File: config.mk
export PLATFORM = ihp-sg13g2
export DESIGN_NAME = c2c_r_arb
export DESIGN_NICKNAME = d
export VERILOG_FILES = /design/src/rtl/pipeline.sv /design/src/rtl/c2c_r_arb.sv
export SDC_FILE = /design/constraint.sdc
export NUM_CORES = 1
export LEC_CHECK = 0
export ABC_AREA = 1
export ABC_CLOCK_PERIOD_IN_PS = 800
export BUFFER_PORTS_ARGS = -buffer_cell sg13g2_buf_2
export CORE_ASPECT_RATIO = 1.2
export CORE_MARGIN = 22
export CORE_UTILIZATION = 42
export CTS_BUF_LIST = sg13g2_buf_8 sg13g2_buf_16
export DETAILED_ROUTE_END_ITERATION = 6
export PLACE_DENSITY = 0.79
export SLEW_MARGIN = 30
export SYNTH_ARGS = -nofsm -noshare
export SYNTH_HDL_FRONTEND = slang
export SYNTH_SLANG_ARGS = --single-unit
File: constraint.sdc
create_clock -name clk -period 0.8 [get_ports clk]
set_clock_uncertainty 0.05 [all_clocks]
set_input_delay 0.12 -clock clk [delete_from_list [all_inputs] [get_ports clk]]
set_output_delay 0.12 -clock clk [all_outputs]
set_load 0.01 [all_outputs]
File: src/rtl/pipeline.sv
// pipeline: core-wide constants shared by pipeline-facing blocks.
// Latency: n/a (constants only).
// Backpressure: n/a.
package pipeline;
  localparam int XLEN = 32;
endpackage

File: src/rtl/c2c_r_arb.sv
// c2c_r_arb: round-robin N-way arbiter, core read masters onto one cache read port.
// Latency: m_re -> s_re 1 cycle; s_ack -> m_ack same cycle (1 cycle with the response register).
// Backpressure: one read outstanding; the grant holds until s_ack, losers wait holding re.
// Optional feature macro: C2C_R_ARB_RSP_REG_EN adds a registered response stage (RESP state).
module c2c_r_arb #(
  parameter int XLEN    = pipeline::XLEN,
  parameter int N_PORTS = 2,
  parameter int GW      = (N_PORTS > 1) ? $clog2(N_PORTS) : 1
) (
  input  logic                      clk,
  input  logic                      reset,
  input  logic [N_PORTS-1:0]        m_re,
  input  logic [N_PORTS*XLEN/8-1:0] m_sel,
  input  logic [N_PORTS*XLEN-1:0]   m_addr,
  output logic [N_PORTS-1:0]        m_ack,
  output logic [N_PORTS*XLEN-1:0]   m_data,
  output logic                      s_re,
  output logic [XLEN/8-1:0]         s_sel,
  output logic [XLEN-1:0]           s_addr,
  input  logic                      s_ack,
  input  logic [XLEN-1:0]           s_data
);

  localparam int SW = XLEN / 8;

  typedef enum logic [1:0] {
    IDLE = 2'd0,
    BUSY = 2'd1,
    RESP = 2'd2
  } state_t;

  state_t          state;
  logic [GW-1:0]   grant;
  logic [GW-1:0]   last_grant;
  logic [SW-1:0]   sel_q;
  logic [XLEN-1:0] addr_q;

  logic            pick_vld;
  logic [GW-1:0]   pick_idx;
  logic [SW-1:0]   pick_sel;
  logic [XLEN-1:0] pick_addr;

  logic            rsp_fire;
  logic [XLEN-1:0] rsp_dat;

`ifdef C2C_R_ARB_RSP_REG_EN
  logic [XLEN-1:0] rsp_data_q;
`endif

  // Round-robin pick: lowest requester above last_grant, else wrap to lowest requester overall
  always_comb begin
    logic          hi_any;
    logic [GW-1:0] hi_idx;
    logic [GW-1:0] lo_idx;
    hi_any    = 1'b0;
    hi_idx    = '0;
    lo_idx    = '0;
    pick_vld  = 1'b0;
    pick_idx  = '0;
    pick_sel  = '0;
    pick_addr = '0;
    // Descending scan so the last hit written is the lowest index
    for (int i = N_PORTS - 1; i >= 0; i--) begin
      if (m_re[i]) begin
        pick_vld = 1'b1;
        lo_idx   = GW'(i);
        if (i > int'(last_grant)) begin
          hi_any = 1'b1;
          hi_idx = GW'(i);
        end
      end
    end
    pick_idx = hi_any ? hi_idx : lo_idx;
    for (int i = 0; i < N_PORTS; i++) begin
      if (GW'(i) == pick_idx) begin
        pick_sel  = m_sel[i*SW +: SW];
        pick_addr = m_addr[i*XLEN +: XLEN];
      end
    end
  end

  // Control FSM: latch the winner in IDLE, hold the request in BUSY until the slave acks
  always_ff @(posedge clk) begin
    if (reset) begin
      state      <= IDLE;
      grant      <= '0;
      last_grant <= GW'(N_PORTS - 1);
      sel_q      <= '0;
      addr_q     <= '0;
      s_re       <= 1'b0;
`ifdef C2C_R_ARB_RSP_REG_EN
      rsp_data_q <= '0;
`endif
    end else begin
      case (state)
        IDLE: begin
          if (pick_vld) begin
            grant  <= pick_idx;
            sel_q  <= pick_sel;
            addr_q <= pick_addr;
            s_re   <= 1'b1;
            state  <= BUSY;
          end
        end
        BUSY: begin
          if (s_ack) begin
            last_grant <= grant;
            s_re       <= 1'b0;
`ifdef C2C_R_ARB_RSP_REG_EN
            rsp_data_q <= s_data;
            state      <= RESP;
`else
            state      <= IDLE;
`endif
          end
        end
        RESP: begin
          state <= IDLE;
        end
        default: begin
          state <= IDLE;
          s_re  <= 1'b0;
        end
      endcase
    end
  end

  // The slave only ever sees the latched copy, never live master inputs
  assign s_sel  = sel_q;
  assign s_addr = addr_q;

  // Response source: registered copy in RESP, or straight through from the slave in BUSY.
  // Reset in the same cycle suppresses the pulse.
`ifdef C2C_R_ARB_RSP_REG_EN
  assign rsp_fire = (state == RESP) && !reset;
  assign rsp_dat  = rsp_data_q;
`else
  assign rsp_fire = (state == BUSY) && s_ack && !reset;
  assign rsp_dat  = s_data;
`endif

  // Steer the response to the granted slice only; every other slice stays zero
  always_comb begin
    m_ack  = '0;
    m_data = '0;
    for (int i = 0; i < N_PORTS; i++) begin
      if (rsp_fire && (GW'(i) == grant)) begin
        m_ack[i]                = 1'b1;
        m_data[i*XLEN +: XLEN]  = rsp_dat;
      end
    end
  end

endmodule

File: ihp-sg13g2_excerpts/config.mk
# Excerpt of ihp-sg13g2/config.mk
# The design's config.mk overrides what is set with ?=.
export DONT_USE_CELLS += \
sg13g2_lgcp_1 \
sg13g2_sighold \
sg13g2_slgcp_1 \
sg13g2_dfrbp_2
export CORE_MARGIN ?= 17.5
export PLACE_DENSITY ?= 0.65
export MIN_ROUTING_LAYER    ?= Metal2
export MAX_ROUTING_LAYER    ?= Metal5
File: ihp-sg13g2_excerpts/tech.lef
# Excerpt of ihp-sg13g2/lef/sg13g2_tech.lef
LAYER Metal1
  TYPE ROUTING ;
  DIRECTION HORIZONTAL ;
  PITCH 0.42 ;
  WIDTH 0.16 ;
END Metal1
LAYER Metal2
  TYPE ROUTING ;
  DIRECTION VERTICAL ;
  PITCH 0.48 ;
  WIDTH 0.20 ;
END Metal2
LAYER Metal3
  TYPE ROUTING ;
  DIRECTION HORIZONTAL ;
  PITCH 0.42 ;
  WIDTH 0.20 ;
END Metal3
LAYER Metal4
  TYPE ROUTING ;
  DIRECTION VERTICAL ;
  PITCH 0.48 ;
  WIDTH 0.20 ;
END Metal4
LAYER Metal5
  TYPE ROUTING ;
  DIRECTION HORIZONTAL ;
  PITCH 0.42 ;
  WIDTH 0.20 ;
END Metal5
# Excerpt of ihp-sg13g2/lef/sg13g2_stdcell.lef
SITE CoreSite
  CLASS CORE ;
  SIZE 0.48 BY 3.78 ;
END CoreSite
File: ihp-sg13g2_excerpts/setRC.tcl
# Excerpt of ihp-sg13g2/setRC.tcl
# Resistance in kohm and capacitance in pF, per um of wire. Final timing uses extracted values instead.
set_layer_rc -layer Metal2 -resistance 2.53519E-03 -capacitance 1.69121E-04
set_layer_rc -layer Metal3 -resistance 1.54329E-03 -capacitance 1.82832E-04
set_layer_rc -layer Metal4 -resistance 6.31424E-04 -capacitance 1.66454E-04
set_layer_rc -layer Metal5 -resistance 6.84051E-04 -capacitance 8.57431E-05
set_wire_rc -signal -resistance 2.07259E-03 -capacitance 1.73072E-04
set_wire_rc -clock -resistance 2.48603E-03 -capacitance 1.44812E-04
File: ihp-sg13g2_excerpts/cells.lib
/* Excerpt of the cell library that the flow read, with its values unchanged. Cells: for some kinds
   of gate, the type with the most instances after synthesis of run 1. It also covers part of the
   worst setup path after layout of run 1. Some of that path's arcs have their delay table, with
   only the index points near the path's slews and loads. Everything else is left out. */
/* ihp-sg13g2/lib/sg13g2_stdcell_typ_1p20V_25C.lib */
library (sg13g2_stdcell_typ_1p20V_25C) {
  delay_model : table_lookup;
  capacitive_load_unit (1,pf);
  leakage_power_unit : "1pW";
  time_unit : "1ns";
  voltage_unit : "1V";
  nom_temperature : 25;
  nom_voltage : 1.2;
  operating_conditions (sg13g2_stdcell_typ_1p20V_25C) {
    process : 1;
    temperature : 25;
    voltage : 1.2;
  }
  lu_table_template (TIMING_DELAY_7x7ds1) {
    variable_1 : input_net_transition;
    variable_2 : total_output_net_capacitance;
  }
  cell (sg13g2_buf_2) {
    area : 9.072;
    pin (X) {
      direction : "output";
      function : "A";
      timing () {
        related_pin : "A";
        timing_sense : positive_unate;
        timing_type : combinational;
        cell_rise (TIMING_DELAY_7x7ds1) {
          index_1 ("0.0186, 0.0966");
          index_2 ("0.001, 0.0468");
          values ( \
            "0.0560683, 0.126202", \
            "0.0935084, 0.164723" \
          );
        }
      }
    }
    pin (A) {
      direction : "input";
      capacitance : 0.00261926;
    }
  }
  cell (sg13g2_buf_4) {
    area : 14.5152;
    cell_leakage_power : 337.354;
    pin (X) {
      direction : "output";
      function : "A";
    }
    pin (A) {
      direction : "input";
      capacitance : 0.00370215;
    }
  }
  cell (sg13g2_dfrbpq_1) {
    area : 48.9888;
    cell_leakage_power : 510.516;
    pin (Q) {
      direction : "output";
      function : "IQ";
    }
    pin (CLK) {
      direction : "input";
      capacitance : 0.00276968;
    }
    pin (D) {
      direction : "input";
      capacitance : 0.00141962;
    }
    pin (RESET_B) {
      direction : "input";
      capacitance : 0.00508666;
    }
    ff (IQ,IQN) {
      clear : "RESET_B'";
      clocked_on : "CLK";
      next_state : "D";
    }
  }
  cell (sg13g2_dfrbpq_2) {
    area : 50.8032;
    pin (Q) {
      direction : "output";
      function : "IQ";
      timing () {
        related_pin : "CLK";
        timing_sense : non_unate;
        timing_type : rising_edge;
        cell_rise (TIMING_DELAY_7x7ds1) {
          index_1 ("0.0186, 0.0966, 0.174");
          index_2 ("0.001, 0.0468");
          values ( \
            "0.167479, 0.239245", \
            "0.205028, 0.276785", \
            "0.230715, 0.302456" \
          );
        }
      }
    }
    pin (CLK) {
      direction : "input";
      capacitance : 0.00277906;
    }
    pin (D) {
      direction : "input";
      capacitance : 0.00142328;
    }
    pin (RESET_B) {
      direction : "input";
      capacitance : 0.00513072;
    }
    ff (IQ,IQN) {
      clear : "RESET_B'";
      clocked_on : "CLK";
      next_state : "D";
    }
  }
  cell (sg13g2_inv_1) {
    area : 5.4432;
    cell_leakage_power : 63.0032;
    pin (Y) {
      direction : "output";
      function : "!(A)";
    }
    pin (A) {
      direction : "input";
      capacitance : 0.00286745;
    }
  }
  cell (sg13g2_inv_4) {
    area : 10.8864;
    pin (Y) {
      direction : "output";
      function : "!(A)";
      timing () {
        related_pin : "A";
        timing_sense : negative_unate;
        timing_type : combinational;
        cell_fall (TIMING_DELAY_7x7ds1) {
          index_1 ("0.0186, 0.0966, 0.174");
          index_2 ("0.001, 0.0936");
          values ( \
            "0.0162646, 0.0721143", \
            "0.0319803, 0.117677", \
            "0.0399339, 0.151627" \
          );
        }
      }
    }
    pin (A) {
      direction : "input";
      capacitance : 0.0112211;
    }
  }
  cell (sg13g2_nand2_2) {
    area : 10.8864;
    cell_leakage_power : 160.595;
    pin (Y) {
      direction : "output";
      function : "!(A*B)";
      timing () {
        related_pin : "A";
        timing_sense : negative_unate;
        timing_type : combinational;
        cell_fall (TIMING_DELAY_7x7ds1) {
          index_1 ("0.0186, 0.0966, 0.174");
          index_2 ("0.001, 0.0468");
          values ( \
            "0.027759, 0.128487", \
            "0.0486642, 0.169885", \
            "0.0604594, 0.205843" \
          );
        }
      }
    }
    pin (A) {
      direction : "input";
      capacitance : 0.00559162;
    }
    pin (B) {
      direction : "input";
      capacitance : 0.00571313;
    }
  }
  cell (sg13g2_nor2_1) {
    area : 7.2576;
    cell_leakage_power : 82.9235;
    pin (Y) {
      direction : "output";
      function : "!(A+B)";
    }
    pin (A) {
      direction : "input";
      capacitance : 0.00304068;
    }
    pin (B) {
      direction : "input";
      capacitance : 0.00291906;
    }
  }
  cell (sg13g2_nor2_2) {
    area : 10.8864;
    pin (Y) {
      direction : "output";
      function : "!(A+B)";
      timing () {
        related_pin : "B";
        timing_sense : negative_unate;
        timing_type : combinational;
        cell_rise (TIMING_DELAY_7x7ds1) {
          index_1 ("0.0186, 0.0966");
          index_2 ("0.001, 0.0234");
          values ( \
            "0.0310609, 0.0993172", \
            "0.0515849, 0.133242" \
          );
        }
      }
    }
    pin (A) {
      direction : "input";
      capacitance : 0.00580332;
    }
    pin (B) {
      direction : "input";
      capacitance : 0.00560432;
    }
  }
}
# The excerpt's cells in the synthesized netlist of run 1
[synth_cell_usage] lib_cell="nor2_1" count=138 total_area_um2=1001.5
[synth_cell_usage] lib_cell="nand2_2" count=61 total_area_um2=664.1
[synth_cell_usage] lib_cell="dfrbpq_1" count=39 total_area_um2=1910.6
[synth_cell_usage] lib_cell="inv_1" count=35 total_area_um2=190.5
[synth_cell_usage] lib_cell="buf_4" count=10 total_area_um2=145.2
[synth_cell_usage] lib_cell="buf_2" count=8 total_area_um2=72.6
[synth_cell_usage] lib_cell="nor2_2" count=2 total_area_um2=21.8
[synth_cell_usage] lib_cell="other types (14)" count=145 total_area_um2=1707.4
[synth_cell_usage] lib_cell="total" count=438 total_area_um2=5713.5

# Worst setup path after layout of run 1, arc by arc
# Loads are pin plus wire capacitance. Wire resistance can move a delay away from a plain table lookup.
[layout_path_start] path_type="register to output" launch_clock_arrival_ns=0.1696
[layout_path_arcs] lib_cell="dfrbpq_2" pins="CLK->Q" edges="rise->rise" wire_delay_in_ns=0.0000 input_slew_ns=0.0267 load_pF=0.0112 arc_delay_ns=0.1873
[layout_path_arcs] lib_cell="nand2_2" pins="A->Y" edges="rise->fall" wire_delay_in_ns=0.0001 input_slew_ns=0.0368 load_pF=0.0183 arc_delay_ns=0.0725
[layout_path_arcs] lib_cell="nor3_2" pins="C->Y" edges="fall->rise" wire_delay_in_ns=0.0001 input_slew_ns=0.0665 load_pF=0.0181 arc_delay_ns=0.1391
[layout_path_arcs] lib_cell="inv_4" pins="A->Y" edges="rise->fall" wire_delay_in_ns=0.0003 input_slew_ns=0.1471 load_pF=0.0728 arc_delay_ns=0.1162
[layout_path_arcs] lib_cell="buf_8" pins="A->X" edges="fall->fall" wire_delay_in_ns=0.0006 input_slew_ns=0.0946 load_pF=0.0579 arc_delay_ns=0.1190
[layout_path_arcs] lib_cell="nor2_2" pins="B->Y" edges="fall->rise" wire_delay_in_ns=0.0015 input_slew_ns=0.0380 load_pF=0.0061 arc_delay_ns=0.0525
[layout_path_arcs] lib_cell="buf_2" pins="A->X" edges="rise->rise" wire_delay_in_ns=0.0001 input_slew_ns=0.0453 load_pF=0.0141 arc_delay_ns=0.0888
[layout_capture] arrival_time_ns=0.9482 required_time_ns=0.6300 path_slack_ns=-0.3182

==> flow_summary.ini, run 1 <==
[timing]
timing.final.max_slew_violations = 0
rsz0062_at_grt = true
fmax_ghz = 0.8943
finalWorstPathRequiredPeriod_ns = 1.118
final.hold.worst_slack_ns = 0.1419
final-setup-viol-count = 105
finalSetupTns_ns = -28.45
report.final.hold_viol_count = 0
tightestPinTransition_ns = 0.1657
drv_fanout = 0
fin_crit_sh_pct = 139.8
slew_headroom_pct = 93.39
postLayoutSetupSlackWorst_ns = -0.3182

[grt]
gr-usage-all-layers_pct = 9.254
wire_length_of_the_first_global_routing_pass_um = 26100
grt.overflow.total = 0
grt_antenna_before_repair = 0
grt_start_max_net_pins = 9
grt_pass1_vias = 3695

[yosys]
ys_ff_latch = 39
synthMostInstantiatedCell = nor2_1
ys_types = 21
synth_area_per_cell_sq_um = 13.04
yosysTopAreaCellShare_pct = 33.44
ys_top_cells_by_count = 138 x nor2_1, 61 x nand2_2, 58 x nor2b_2
synth_top_cells_by_area = dfrbpq_1 33%, nor2_1 18%, nor2b_2 13%
post_synth_xor_area_fraction_pct = 0
synth_ff_type = dfrbpq_1
post_synth_inst_count = 438
main_combinational_cell_family_by_area_after_synthesis = simple AND/OR/NAND/NOR gates
synthDominantAreaCellType = dfrbpq_1
synth_mux_area_share_pct = 0
ys.warnings.count = 1
syn_area_sq_um = 5714
post_synth_and_or_nand_nor_area_fraction_pct = 52.91
synth.yosys.seq_area_share_pct = 33.44
post_synthesis_compound_gate_area_fraction_pct = 0.4763

[layout]
layout.filler_cells = 687
antenna_cells = 0
final_util_pct = 69.72
finish.net_count = 860
multi_input_comb_area_sq_um = 3275
areaGrowthSynthToFinish_pct = 61.48
drive_above_1_share_pct = 60.85
post_layout_nonfiller_instances = 756
layout.area.seq_sq_um = 1912
postLayoutCellArea_sq_um = 9226

[route]
dr_wl_metal4_um = 445
vias_per_cell = 4.640
route.final.wire_length_um = 17700
route.vias.total = 3508
detail_route.iter0.violations = 188
wire_length_the_detailed_router_placed_on_metal2_um = 9526
detailroute.wirelength.metal3_um = 7726
drt-wirelength-per-cell_um = 23.41
post_detailed_route_drc_marker_count = 0
detail_route.first_pass.iterations = 4
drt.antenna.violating_nets = 0

[cts]
tritoncts = done
post_cts_hold_buffer_count = 0
cts_inserted_buffers = 9
worst_skew_pair.late_latency_ns = 0.17
max-clock-path-buffers = 2
clock_pin_transition_on_the_worst_setup_and_hold_timing_paths_ns = 0.03
cts_root_cell = buf_8
clock_sink_count = 39
h-tree-depth = 3

[floorplan]
die_height_um = 171.8
rows = 33
ports = 212
initial_core_util_pct = 43.18
die-area_sq_um = 25850
tapCellCount = 0
core_area_sq_um = 13230
dieWidth_um = 150.5

[critical_path]
worstPathBufferInverterCount = 3
required_time_at_the_endpoint_of_the_critical_path_ns = 0.63
worstSetupEndpointType = output pin
timing_worst_setup_path_type = reg -> out
critPathMaxFanout = 8
cpMaxStageDelayCell = dfrbpq_2
cp.arrival_ns = 0.95
critical-path-top-delay-family = buffers and inverters
worst_setup_path_start_kind = flip-flop
reg2reg_slack_ns = -0.30
worst_path_cell_trace = nand2_2 -> nor3_2 -> inv_4 -> buf_8 -> nor2_2 -> buf_2
critical-path-max-stage-delay_ns = 0.19

[hold_path]
hold_path_class = in -> reg

[flow_run]
max_cap_viol_count = 0

[placement]
place.gp.congestion = 0.6484
detailedPlace.worstSlack_ns = -0.1678
placed_cell_area_sq_um = 8499
detailed_place_hpwl_um = 14990
port-buffer-count = 211
placed_cells = 729

[power]
cellLeakagePower_nw = 329.8
ir_drop_mv = 12.71
power_density_nw_per_um2 = 657.6
design_power_total_mw = 6.068

[outcome]
run_status = finished, violations left
failed_checks = setup timing
==> cell usage in the layout (no fill, tap or decap) <==
cell type	count
tiehi	39
a21oi_1	2
dfrbpq_1	38
nor2b_2	59
buf_8	36
nand3_1	37
dfrbpq_2	1
buf_4	12
nor2_2	63
nand2_1	14
nor3_1	1
nor2b_1	13
inv_2	1
nand2b_1	1
buf_1	32
o21ai_1	1
buf_16	6
nand2_2	61
nor3_2	1
buf_2	219
inv_4	1
inv_1	41
nor2_1	77
==> registers in the layout, indices dropped and copies added, names as in the netlist <==
signal	flops
s_addr	32
s_sel	4
grant	1
last_grant	1
s_re	1
==> power breakdown <==
part | total, mW | internal, mW | switching, mW
registers | 2.94 | 2.87 | 0.0648
logic | 1.72 | 0.958 | 0.758
clock network | 1.41 | 0.852 | 0.562
==> layer usage <==
metal | vias up | track usage [%] | part of all wire (%)
Metal2 | 1497 | 23.52 | 54
Metal1 | 1934 | - | -
Metal3 | 77 | 14.47 | 44
Metal5 | - | 0 | 0
Metal4 | 0 | 0.09081 | 2.5
==> logic make-up (layout without fill, tap and decap cells) <==
kind of cell | after synthesis | in the layout
buffers and inverters | 68 | 348
other | 1 | 39
AO/OA/AOI/OAI | 3 | 3
AND/OR/NAND/NOR | 327 | 327
flip-flops | 39 | 39
==> final timing paths <==
| path | start | cells past startpoint | end |
|---|---|---|---|
| setup / recovery | s_re | 6 | m_data[24] |
| setup reg to reg | s_re | 9 | s_addr[26] |
| hold / removal | m_addr[29] | 5 | s_addr[29] |
| hold reg to reg | grant | 2 | grant |
==> cell type report <==
cell class	instances	share of cell area [%]
inverters	36	2.203
clock inverters	7	0.4130
flip-flops and latches	39	20.73
repair buffers	296	35.79
clock buffers	9	2.301
multi-input cells	330	35.50
tie cells	39	3.068
==> worst register-to-register path, stage delays in order, from the launching register on <==
cell	delay, ns
dfrbpq_2	0.18
buf_1	0.08
buf_8	0.08
nor2_2	0.15
buf_8	0.15
buf_16	0.08
buf_1	0.08
nand2_2	0.05
nor2b_2	0.05
nor2b_2	0.03
==> timing repair <==
action,CTS,global route
pin swaps,4,4
gates resized for setup,24,21
endpoints found under the setup margin,104,105
setup buffers,7,5
No activity file was read; power rests on OpenSTA's default activity.
==> inputs of run 2 (changes only) <==
ABC_CLOCK_PERIOD_IN_PS = 1410   (was 800)
CORE_UTILIZATION = 50   (was 42)
PLACE_DENSITY = 0.88   (was 0.79)
clock period = 1.41 ns   (was 0.8 ns; I/O delays follow)
==> run 2 against run 1 <==
The run now ends clean. Routed wire length decreased by 5.3%. Final area shrank 14%. Register-to-register slack better by 0.62 ns. First-iteration DRC count shrank 13%. Hold slack improved by 0.091 ns. Final cell count down 5.8%. Via count down 4.4%. Sequential power shrank 43%. Combinational power shrank 57%. Flip-flop and latch count stayed put. Non-clock buffer count is 38 lower. Largest cell class is now multi-input gates. Largest power group unchanged. Highest routed layer unchanged.
==> flow_summary.ini, run 2 (same netlist as run 1, synthesis figures left out) <==
[power]
comb_power_share_pct = 23.5
cellLeakagePower_nw = 249.0
share_seq_of_total_power_pct = 52.5
netSwitchingPower_uw = 710.7
power_density_nw_per_um2 = 398.8
swShare_pct = 22.34
ir_drop_mv = 4.396
p_int_mw = 2.470
clock_power_share_pct = 24.0

[placement]
placed_cells = 701
port-buffer-count = 211
placed_cell_area_sq_um = 7738
place.gp.congestion = 0.6445
detailed_place_hpwl_um = 14620

[grt]
metal4_usage_pct = 0
wire_length_of_the_first_global_routing_pass_um = 24580
grtUsagemetal2_pct = 25.84
grt.overflow.total = 0
grt_antenna_before_repair = 0
grt_start_max_net_pins = 9
top_usage_layer = Metal2
gr-usage-metal3_pct = 15.25
grt_pass1_vias = 3432
gr-usage-all-layers_pct = 9.972

[critical_path]
required_time_at_the_endpoint_of_the_critical_path_ns = 1.15
regToRegEndpoint = s_addr[4]
critPathMaxFanout = 8
cp.arrival_ns = 1.05
timing_worst_setup_path_type = reg -> out
worst_setup_path_start_kind = flip-flop
worstSetupEndpointType = output pin
worst_case_reg_to_reg_path_depth = 6
startpoint_of_the_worst_register_to_register_path = s_re
reg2reg_slack_ns = 0.32

[layout]
antenna_cells = 0
drive_above_1_share_pct = 50.14
commonest_cells_after_routing_fill_and_taps_aside = 219 x buf_2, 138 x nor2_1, 61 x nand2_2
largest_reg_flops = 32
final_util_pct = 72.18
mostFrequentLayoutCell = buf_2
post_layout_nonfiller_instances = 712
finish.net_count = 822
areaGrowthSynthToFinish_pct = 39.60
postLayoutCellArea_sq_um = 7976

[floorplan]
rows = 30
core_area_sq_um = 11050
ports = 212
initial_core_util_pct = 51.71
tapCellCount = 0
dieWidth_um = 141.6
die_height_um = 161.1
die-area_sq_um = 22810

[timing]
fin_crit_sh_pct = 92.72
finalSetupTns_ns = 0
tightestPinTransition_ns = 0.1888
fmax_ghz = 0.7649
rsz0062_at_grt = false
drv_fanout = 0
finalWorstPathRequiredPeriod_ns = 1.307
report.final.hold_viol_count = 0
timing.final.max_slew_violations = 0
slew_headroom_pct = 92.47
final-setup-viol-count = 0
final.hold.worst_slack_ns = 0.2333

[cts]
max-clock-path-buffers = 2
cts_inserted_buffers = 9
clock_sink_count = 39
cts_root_cell = buf_8
worst_skew_pair.late_latency_ns = 0.17
h-tree-depth = 3
tritoncts = done
clock_pin_transition_on_the_worst_setup_and_hold_timing_paths_ns = 0.03

[route]
route.vias.total = 3353
vias_per_cell = 4.709
route.final.wire_length_um = 16750
drt.antenna.violating_nets = 0
detail_route.iter0.violations = 163
drt-wirelength-per-cell_um = 23.53
post_detailed_route_drc_marker_count = 0
detail_route.first_pass.iterations = 6

[hold_path]
worst_hold_path.endpoint = last_grant
worst_hold_startpoint = reset
hold_path_depth = 3
hold_path_class = in -> reg

[outcome]
run_status = finished, final reports clean

[flow_run]
max_cap_viol_count = 0
==> run 2: cell types whose count changed in the layout (fill, tap and decap cells not counted) <==
cell,change
buf_16,-6
inv_4,-1
buf_4,-8
nor2_1,+61
nor2b_2,-1
nor2_2,-61
inv_1,-5
buf_1,+2
buf_8,-26
nor2b_1,+1
==> run 2: timing repair <==
action	CTS	global route
hold buffers	0	0
setup buffers	1	0
pin swaps	0	0
endpoints found under the setup margin	15	31
gates resized for setup	0	3
==> run 2: cell type report <==
class	instances	area (sq um)
Sequential cell	39	1912
Tie cell	39	283.0
Clock buffer	9	212.3
Clock inverter	1	5.443
Inverter	36	197.8
Fill cell	563	3074
Timing Repair Buffer	258	2315
Multi-Input combinational cell	330	3050
==> run 2: worst max path at each step <==
stage,start,endpoint,slack [ns],cells past startpoint
4_1_cts,s_re,m_data[33],0.04,7
5_1_grt,s_re,m_data[41],0.0002,7
2_1_floorplan,s_re,m_data[10],0.43,5
3_3_place_gp,s_ack,m_data[36],0.18,7
3_5_place_dp,s_ack,m_data[33],0.06,8
6_report,s_re,m_data[49],0.10,7
==> run 2: metal layers <==
metal | share of wire, % | wire [um] | vias to the layer above
Metal4 | 1.4 | 228 | 0
Metal2 | 55 | 9290 | 1455
Metal1 | - | - | 1848
Metal3 | 43 | 7233 | 50
Metal5 | 0 | 0 | -
==> run 2: critical path, stage by stage (launching register included) <==
cell and delay (ns):
dfrbpq_2 0.21, nand2_2 0.07, inv_1 0.05, nand3_1 0.11, buf_4 0.12, buf_2 0.11
nor2_1 0.08, buf_2 0.10
==> run 2: power by group through the flow <==
stage | Combinational (mW) | Sequential, mW | Clock [mW]
5_1_grt | 0.818 | 1.68 | 0.828
3_3_place_gp | 0.722 | 1.68 | 0
4_1_cts | 0.748 | 1.67 | 0.786
3_5_place_dp | 0.745 | 1.68 | 0
6_report | 0.747 | 1.67 | 0.765
2_1_floorplan | 0.479 | 1.69 | 0
==> run 2: through the flow <==
step | power [mW] | setup slack [ns]
final | 3.181 | 0.1027
after global routing | 3.324 | 0.0001832
after CTS | 3.204 | 0.04271
after detailed placement | 2.426 | 0.05806
after global placement | 2.401 | 0.1847
after floorplan | 2.172 | 0.4323
==> inputs of run 3 (changes only) <==
CELL_PAD_IN_SITES_DETAIL_PLACEMENT = 1   (was unset)
CELL_PAD_IN_SITES_GLOBAL_PLACEMENT = 1   (was unset)
CORE_UTILIZATION = 36   (was 50)
PLACE_DENSITY = unset   (was 0.88)
PLACE_DENSITY_LB_ADDON = 0.1   (was unset)
==> run 3 against run 2 <==
Die area increased by 27%. Setup slack improved by 0.036 ns. Clock-buffer cell count unchanged. Non-clock buffer count up 2. Critical path depth fell by 1. Flip-flop and latch count stayed put. Power rose by 0.22%. Sequential power hardly changed. Utilization down 21 points. Final area is 0.20% lower. Sequential share of layout area about the same. Hold slack improved by 0.0021 ns. Largest cell class unchanged.
==> flow_summary.ini, run 3 (same netlist as run 1, synthesis figures left out) <==
[outcome]
run_status = finished, final reports clean

[grt]
grt_antenna_before_repair = 0
grt.overflow.total = 0
metal4_usage_pct = 0
grt_start_max_net_pins = 9
top_usage_layer = Metal2
grtUsagemetal2_pct = 23.49
gr-usage-all-layers_pct = 8.778
grt_pass1_vias = 3683
gr-usage-metal3_pct = 12.93
wire_length_of_the_first_global_routing_pass_um = 27890

[critical_path]
regToRegEndpoint = s_addr[5]
worst_path_cell_trace = nand2_2 -> nor3_2 -> inv_2 -> buf_1 -> nor2_1 -> buf_2
worstSetupEndpointType = output pin
critical-path-max-stage-delay_ns = 0.21
timing_worst_setup_path_type = reg -> out
critPathMaxFanout = 7
cp.arrival_ns = 1.01
startpoint_of_the_worst_register_to_register_path = last_grant
crit_start = s_re
required_time_at_the_endpoint_of_the_critical_path_ns = 1.15
worst_setup_path_endpoint = m_data[24]
cpMaxStageDelayCell = dfrbpq_2
reg2reg_slack_ns = 0.31
worst_setup_path_start_kind = flip-flop
worst_case_reg_to_reg_path_depth = 6

[placement]
port-buffer-count = 211
placed_cells = 704
detailedPlace.worstSlack_ns = 0.1816
placed_cell_area_sq_um = 7733
place.gp.congestion = 0.6389
detailed_place_hpwl_um = 16640

[layout]
areaGrowthSynthToFinish_pct = 39.31
finish.net_count = 824
drive_above_1_share_pct = 49.58
layout.filler_cells = 1238
postLayoutCellArea_sq_um = 7960
mostFrequentLayoutCell = buf_2
largest_reg_flops = 32
post_layout_nonfiller_instances = 714
final_util_pct = 50.99
commonest_cells_after_routing_fill_and_taps_aside = 219 x buf_2, 138 x nor2_1, 61 x nand2_2
multi_input_comb_area_sq_um = 3050
layout.area.seq_sq_um = 1912
antenna_cells = 0

[cts]
cts_root_cell = buf_8
post_cts_hold_buffer_count = 0
cts_post_setup_buffers_inserted = 0
cts_resized = 0
clock_sink_count = 39
clock_pin_transition_on_the_worst_setup_and_hold_timing_paths_ns = 0.03
cts_inserted_buffers = 9
tritoncts = done
h-tree-depth = 3
worst_skew_pair.late_latency_ns = 0.17
max-clock-path-buffers = 2

[floorplan]
die_height_um = 182.0
initial_core_util_pct = 36.60
die-area_sq_um = 28940
rows = 36
ports = 212
tapCellCount = 0
dieWidth_um = 159.0
core_area_sq_um = 15610

[timing]
fin_crit_sh_pct = 90.18
report.final.hold_viol_count = 0
drv_fanout = 0
timing.final.max_slew_violations = 0
tightestPinTransition_ns = 0.2197
slew_headroom_pct = 91.24
finalSetupTns_ns = 0
postLayoutSetupSlackWorst_ns = 0.1384
final.hold.worst_slack_ns = 0.2354
finalWorstPathRequiredPeriod_ns = 1.272
rsz0062_at_grt = false
fmax_ghz = 0.7864
final-setup-viol-count = 0

[route]
vias_per_cell = 4.581
route.final.wire_length_um = 18780
detail_route.iter0.violations = 86
route.vias.total = 3271
detail_route.first_pass.iterations = 4
drt-wirelength-per-cell_um = 26.30
drt.antenna.violating_nets = 0
post_detailed_route_drc_marker_count = 0

[power]
power_density_nw_per_um2 = 400.5
design_power_total_mw = 3.188
ir_drop_mv = 4.422
cellLeakagePower_nw = 449.6

[flow_run]
max_cap_viol_count = 0

[hold_path]
hold_path_class = in -> reg
[run 3: cell type report]
type	instances	share of cell area, %
inverter	36	2.485
multi-input combinational	330	38.32
tie	39	3.556
clock buffer	9	2.667
clock inverter	1	0.06838
timing repair buffer	260	28.88
sequential	39	24.03
[run 3: layer usage]
metal / routed length [um] / part of all wire (%)
Metal5: 0 / 0
Metal4: 118 / 0.63
Metal3: 7663 / 41
Metal2: 10990 / 59
[run 3: report_power, final]
group / internal [mW] / switching, mW
logic: 0.366 / 0.374
registers: 1.63 / 0.0382
clock network: 0.470 / 0.309
[run 3: worst max-delay path, delay by kind of cell (launching register included)]
family | cells | cell delay, ns
buffers and inverters | 3 | 0.34
DFF | 1 | 0.21
and+or+nand+nor | 3 | 0.29
[run 3: how the worst min path moves through the flow]
stage	end	cells past startpoint	slack, ns	from
finish	s_addr[30]	5	0.24	m_addr[30]
global route	s_addr[0]	5	0.22	m_addr[0]
CTS	s_sel[0]	5	0.22	m_sel[0]
detailed placement	grant	2	0.29	grant
global placement	grant	2	0.29	grant
floorplan	grant	2	0.25	grant
